===== src/rtl/simple_bus_arbiter_if.sv =====
// Requester-side and target-side simple_bus signals of the round-robin arbiter.
interface simple_bus_arbiter_if #(
  parameter int NUM_REQ = 4,
  parameter int IDW     = $clog2(NUM_REQ)
);
  logic [NUM_REQ-1:0]    m_valid;
  logic [NUM_REQ-1:0]    m_we;
  logic [NUM_REQ*32-1:0] m_addr;
  logic [NUM_REQ*32-1:0] m_wdata;
  logic [NUM_REQ-1:0]    m_ready;
  logic [31:0]           m_rdata;

  logic                  s_valid;
  logic                  s_we;
  logic [31:0]           s_addr;
  logic [31:0]           s_wdata;
  logic                  s_ready;
  logic [31:0]           s_rdata;

  logic                  grant_valid;
  logic [IDW-1:0]        grant_id;

  // Arbiter view: consumes requests and target responses.
  modport slave (
    input  m_valid, m_we, m_addr, m_wdata, s_ready, s_rdata,
    output m_ready, m_rdata, s_valid, s_we, s_addr, s_wdata,
           grant_valid, grant_id
  );

  // Environment view: requesters plus the shared target.
  modport master (
    output m_valid, m_we, m_addr, m_wdata, s_ready, s_rdata,
    input  m_ready, m_rdata, s_valid, s_we, s_addr, s_wdata,
           grant_valid, grant_id
  );
endinterface


===== src/rtl/simple_bus_arbiter.sv =====
// Round-robin arbiter sharing one simple_bus target between NUM_REQ requesters.
// Latency: request seen in IDLE -> s_valid next cycle; one transfer per 2 cycles at best.
// Backpressure: s_ready passes straight to the granted requester's m_ready; others wait.
module simple_bus_arbiter #(
  parameter int NUM_REQ = 4,
  parameter int IDW     = $clog2(NUM_REQ)
) (
  input  logic                 clk,
  input  logic                 rst,
  simple_bus_arbiter_if.slave  bus
);

  localparam logic [0:0] IDLE  = 1'b0;
  localparam logic [0:0] GRANT = 1'b1;

  logic [0:0]         state;
  logic [IDW-1:0]     grant_id_q;
  logic [IDW-1:0]     last_grant;

  logic               any_req;
  logic               found_hi;
  logic [IDW-1:0]     hi_id;
  logic [IDW-1:0]     lo_id;
  logic [IDW-1:0]     next_id;

  logic               in_grant;
  logic               sel_valid;
  logic               sel_we;
  logic [31:0]        sel_addr;
  logic [31:0]        sel_wdata;
  logic               xfer_done;
  logic [NUM_REQ-1:0] m_ready_d;

  // Lowest requester above last_grant wins; if none, wrap to the lowest requester overall.
  always_comb begin
    any_req  = 1'b0;
    found_hi = 1'b0;
    hi_id    = '0;
    lo_id    = '0;
    for (int i = NUM_REQ - 1; i >= 0; i--) begin
      if (bus.m_valid[i]) begin
        any_req = 1'b1;
        lo_id   = IDW'(i);
        if (IDW'(i) > last_grant) begin
          found_hi = 1'b1;
          hi_id    = IDW'(i);
        end
      end
    end
    next_id = found_hi ? hi_id : lo_id;
  end

  always_comb begin
    sel_valid = 1'b0;
    sel_we    = 1'b0;
    sel_addr  = '0;
    sel_wdata = '0;
    for (int i = 0; i < NUM_REQ; i++) begin
      if (grant_id_q == IDW'(i)) begin
        sel_valid = bus.m_valid[i];
        sel_we    = bus.m_we[i];
        sel_addr  = bus.m_addr[32*i +: 32];
        sel_wdata = bus.m_wdata[32*i +: 32];
      end
    end
  end

  assign in_grant  = (state == GRANT);
  assign xfer_done = in_grant && sel_valid && bus.s_ready;

  always_comb begin
    m_ready_d = '0;
    for (int i = 0; i < NUM_REQ; i++) begin
      if (xfer_done && (grant_id_q == IDW'(i))) m_ready_d[i] = 1'b1;
    end
  end

  always_ff @(posedge clk or posedge rst) begin
    if (rst) begin
      state      <= IDLE;
      grant_id_q <= '0;
      last_grant <= IDW'(NUM_REQ - 1);
    end else begin
      case (state)
        IDLE: begin
          if (any_req) begin
            grant_id_q <= next_id;
            state      <= GRANT;
          end
        end
        GRANT: begin
          if (xfer_done) begin
            last_grant <= grant_id_q;
            state      <= IDLE;
          end else if (!sel_valid) begin
            // Requester withdrew without completing: drop the grant, keep priority.
            state <= IDLE;
          end
        end
        default: state <= IDLE;
      endcase
    end
  end

  assign bus.s_valid     = in_grant && sel_valid;
  assign bus.s_we        = in_grant && sel_we;
  assign bus.s_addr      = in_grant ? sel_addr  : 32'h0;
  assign bus.s_wdata     = in_grant ? sel_wdata : 32'h0;
  assign bus.m_ready     = m_ready_d;
  assign bus.m_rdata     = bus.s_rdata;
  assign bus.grant_valid = in_grant;
  assign bus.grant_id    = grant_id_q;

endmodule


===== src/flat_wrapper.sv =====
// flat-port wrapper written by rule: the top's interface ports become plain ports
module simple_bus_arbiter_flat 
#(
  parameter int NUM_REQ = 4,
  parameter int IDW     = $clog2(NUM_REQ)
)
  (clk, rst, bus_m_valid, bus_m_we, bus_m_addr, bus_m_wdata, bus_s_ready, bus_s_rdata, bus_m_ready, bus_m_rdata, bus_s_valid, bus_s_we, bus_s_addr, bus_s_wdata, bus_grant_valid, bus_grant_id);
  simple_bus_arbiter_if #(.NUM_REQ(NUM_REQ), .IDW(IDW)) bus_i ();
  input  logic clk;
  input  logic rst;
  input wire logic [$bits(bus_i.m_valid)-1:0] bus_m_valid;
  input wire logic [$bits(bus_i.m_we)-1:0] bus_m_we;
  input wire logic [$bits(bus_i.m_addr)-1:0] bus_m_addr;
  input wire logic [$bits(bus_i.m_wdata)-1:0] bus_m_wdata;
  input wire logic [$bits(bus_i.s_ready)-1:0] bus_s_ready;
  input wire logic [$bits(bus_i.s_rdata)-1:0] bus_s_rdata;
  output wire logic [$bits(bus_i.m_ready)-1:0] bus_m_ready;
  output wire logic [$bits(bus_i.m_rdata)-1:0] bus_m_rdata;
  output wire logic [$bits(bus_i.s_valid)-1:0] bus_s_valid;
  output wire logic [$bits(bus_i.s_we)-1:0] bus_s_we;
  output wire logic [$bits(bus_i.s_addr)-1:0] bus_s_addr;
  output wire logic [$bits(bus_i.s_wdata)-1:0] bus_s_wdata;
  output wire logic [$bits(bus_i.grant_valid)-1:0] bus_grant_valid;
  output wire logic [$bits(bus_i.grant_id)-1:0] bus_grant_id;
  assign bus_i.m_valid = bus_m_valid;
  assign bus_i.m_we = bus_m_we;
  assign bus_i.m_addr = bus_m_addr;
  assign bus_i.m_wdata = bus_m_wdata;
  assign bus_i.s_ready = bus_s_ready;
  assign bus_i.s_rdata = bus_s_rdata;
  assign bus_m_ready = bus_i.m_ready;
  assign bus_m_rdata = bus_i.m_rdata;
  assign bus_s_valid = bus_i.s_valid;
  assign bus_s_we = bus_i.s_we;
  assign bus_s_addr = bus_i.s_addr;
  assign bus_s_wdata = bus_i.s_wdata;
  assign bus_grant_valid = bus_i.grant_valid;
  assign bus_grant_id = bus_i.grant_id;
  simple_bus_arbiter #(.NUM_REQ(NUM_REQ), .IDW(IDW)) u_core (.clk(clk), .rst(rst), .bus(bus_i));
endmodule

===== config.mk =====
export PLATFORM = asap7
export DESIGN_NAME = simple_bus_arbiter_flat
export DESIGN_NICKNAME = d
export VERILOG_FILES = /design/src/rtl/simple_bus_arbiter_if.sv /design/src/rtl/simple_bus_arbiter.sv /design/src/flat_wrapper.sv
export SDC_FILE = /design/constraint.sdc
export NUM_CORES = 1
export LEC_CHECK = 0
export BUFFER_PORTS_ARGS = -buffer_cell BUFx2_ASAP7_75t_R
export CORE_ASPECT_RATIO = 1.25
export CORE_MARGIN = 1.5
export CORE_UTILIZATION = 35
export CORNER = TC
export CTS_CLUSTER_DIAMETER = 50
export DETAILED_ROUTE_END_ITERATION = 16
export GPL_ROUTABILITY_DRIVEN = 0
export GPL_TIMING_DRIVEN = 0
export PLACE_DENSITY = 0.81
export SKIP_LAST_GASP = 1
export SYNTH_ARGS = -nofsm -noshare
export SYNTH_HDL_FRONTEND = slang
export SYNTH_SLANG_ARGS = --single-unit

===== constraint.sdc =====
# times in ps, capacitances in fF
create_clock -name clk -period 270 [get_ports clk]
set_input_delay 54 -clock clk [delete_from_list [all_inputs] [get_ports clk]]
set_output_delay 54 -clock clk [all_outputs]
set_load 0.5 [all_outputs]

==> flow_metrics.tcl <==
set metrics [dict create \
    status "complete, but fails checks" \
    violations "setup timing" \
    crit_arrival_ps 297 \
    critPathRequiredTime_ps 216 \
    grt_max_degree 11 \
    final_common_cell "BUFx2" \
    synth_area_um2 48.6 \
    worstPathCellList "BUFx6f, BUFx12f, BUFx12f, BUFx6f, AND2x2, AO21x1, OA211x2, BUFx2" \
    finalClockSkew_ps 1.15 \
    fin_crit_sh_pct 130 \
    regArea_um2 1.90 \
    route.m4.wl_um 426 \
    path_buf_inv 5 \
    ioPinCount 404 \
    tns_ps -5097 \
    wl_per_cell_um 2.38 \
    postCtsSetupBuffers 0 \
    start_util_pct 35.8 \
    grt_pass1_wl_mm 3.39 \
    worstMarginPinSlew_ps 60.3 \
    clockRootBuffer "BUFx4" \
    reg2reg_depth 7 \
    hold_violations 0 \
    fin_ws_ps -80.5 \
    slowest_delay_ps 59 \
    die_w_um 13.5 \
    cts_max_path_buffers 2 \
    yosysWarnings 1 \
    layout-drive-gt1-share_pct 81.8 \
    dr_wl_m3_um 904 \
    fin_area_um2 79.6 \
    share_comb_of_total_power_pct 95.1 \
    swShare_pct 39.3 \
    htreeDepth 1 \
    cp_top_family "buffers and inverters" \
    finish.utilization_pct 58.6 \
    final_max_slew_viol_count 0 \
    grtUsageTotal_pct 12.3 \
    p_leak_nw 73.7 \
    wl_m2_um 711 \
    syn_inst 520 \
    viasPerCell 6.40 \
    ir_drop_v 0.00771 \
    min_path_type "input pin to asynchronous set/reset pin" \
    cts_tree "built" \
    power.total_mw 1.69 \
    cp-end-kind "primary output" \
    path_depth 8 \
    grt_overflow 0 \
    final_cell_mix "BUFx2, AND2x2, AO21x1" \
    num_vias 6369 \
    slew_headroom_pct 81.2 \
    grt_setup_unrepaired "true" \
    cp-start-kind "flip-flop" \
    clock_latency_ps 45 \
    multiInputGateArea_um2 39.3 \
    placed_cell_area_um2 78.6 \
    drt_first_pass_iters 4 \
    dp_slack_ps -45.1 \
    switchingPower_mw 0.665 \
    whs_ps 17.2 \
    setup_viol 71 \
    instances_no_fill 995 \
    die_y_um 16.2 \
    avgSynthCellArea_um2 0.0934 \
    drcViolationCount 0 \
    ys_seq_elements 5 \
    intPower_mw 1.03 \
    drt_iter0_markers 82 \
    clock_power_share_pct 1.9 \
    maxCapViolations 0 \
    power_frac_seq_pct 3.0 \
    rows 48 \
    max_clock_freq_ghz 2.85 \
    io_buffer_count 371 \
    path_class "flip-flop to primary output" \
    placed_cells 991 \
    cts_made_buffers 3 \
    antenna_cells 0 \
    synth_cell_types 25 \
    critPathSlowestCell "DFFASRHQNx1" \
    final_antenna_net_count 0 \
    ctsHoldBuffers 0 \
    syn2layout_area_growth_pct 63.9 \
    critPathMaxFanout 10 \
    cts_sinks 5 \
    p_per_area_nw_per_um2 21300 \
    design.core.area_um2 136 \
    cts-resized-gates 23 \
    clk_pin_slew_worst_paths_ps 11 \
    nFillCells 866 \
    grt_pass1_vias 6230 \
    yosysSeqAreaShare_pct 3.90 \
    wl_mm 2.37 \
    layout.nets 1199 \
    hpwlAfterDp_mm 2.06 \
    dieArea_um2 219 \
    post-route-min-period_ps 351 \
]
## sequential cells by signal, summed over array words and instances, names as in the netlist
signal and flops:
u_core.last_grant 2, u_core.bus.grant_valid 1, u_core.bus.grant_id 2
## final timing paths
check                                             from                endpoint  slack, ps
worst max-delay path            u_core.bus.grant_id[0]          bus_s_addr[15]        -81
min in group clk                           bus_s_ready  u_core.bus.grant_valid         43
worst min register to register    u_core.last_grant[0]    u_core.last_grant[0]         71
worst min-delay path                               rst  u_core.bus.grant_valid         17
max in group asynchronous                          rst    u_core.last_grant[0]        221
worst max register to register  u_core.bus.grant_id[0]    u_core.last_grant[1]         34
## logic make-up (layout without fill, tap and decap cells)
kind of cell           count (synthesis)  after routing  synth area share [%]
AND/OR/NAND/NOR                      214            214                  38.9
AO/OA/AOI/OAI                        208            208                  42.0
buffers and inverters                 92            467                  15.1
flip-flops                             5              5                  3.90
other                                  1              5                0.0901
## power groups by stage
stage               clock, mW  combinational [mW]  sequential (mW)
finish                 0.0325                1.61           0.0501
global route           0.0340                1.69           0.0510
CTS                    0.0329                1.61           0.0503
detailed placement          0                1.59           0.0507
global placement            0                1.58           0.0505
floorplan                   0                1.15           0.0492
## synth_stat cells
library cell  instances  share of area, %
AND3x2                2              0.42
BUFx6f                4               1.2
AND3x1                3              0.54
OA21x2                2              0.42
BUFx4f                1              0.24
NOR2x1                2              0.36
TIEHIx1               1             0.090
OA22x2                1              0.30
INVx4                 1              0.18
AOI21x1               3              0.72
AO22x2                1              0.30
OR4x1                 2              0.42
DFFASRHQNx1           5               3.9
BUFx12f               2               1.1
BUFx3                 7               1.3
BUFx2                70                11
OA211x2              66                16
INVx1                 7              0.63
OR3x1                 1              0.18
OR2x2                65                12
AO21x1              134                24
AND2x4                2              0.60
OAI21x1               1              0.24
AND2x2              135                24
NAND2x1               2              0.36
## area by class of cell
| type | instances | share of cell area, % |
|---|---|---|
| Sequential cell | 5 | 2.38 |
| Tie cell | 5 | 0.275 |
| Inverter | 8 | 0.513 |
| Clock buffer | 4 | 0.476 |
| Timing Repair Buffer | 371 | 34.0 |
| Multi-Input combinational cell | 422 | 49.4 |
| Tap cell | 96 | 3.52 |
| Buffer | 84 | 9.49 |
## metal layers
layer	up-vias	GRT usage, %	share of wire (%)
M7	-	0	0
M6	2	0	0
M5	4	8.96	14
M4	240	7.74	18
M3	628	20.7	38
M2	2990	23.7	30
M1	2505	-	-
(Power assumes the default switching activity.)
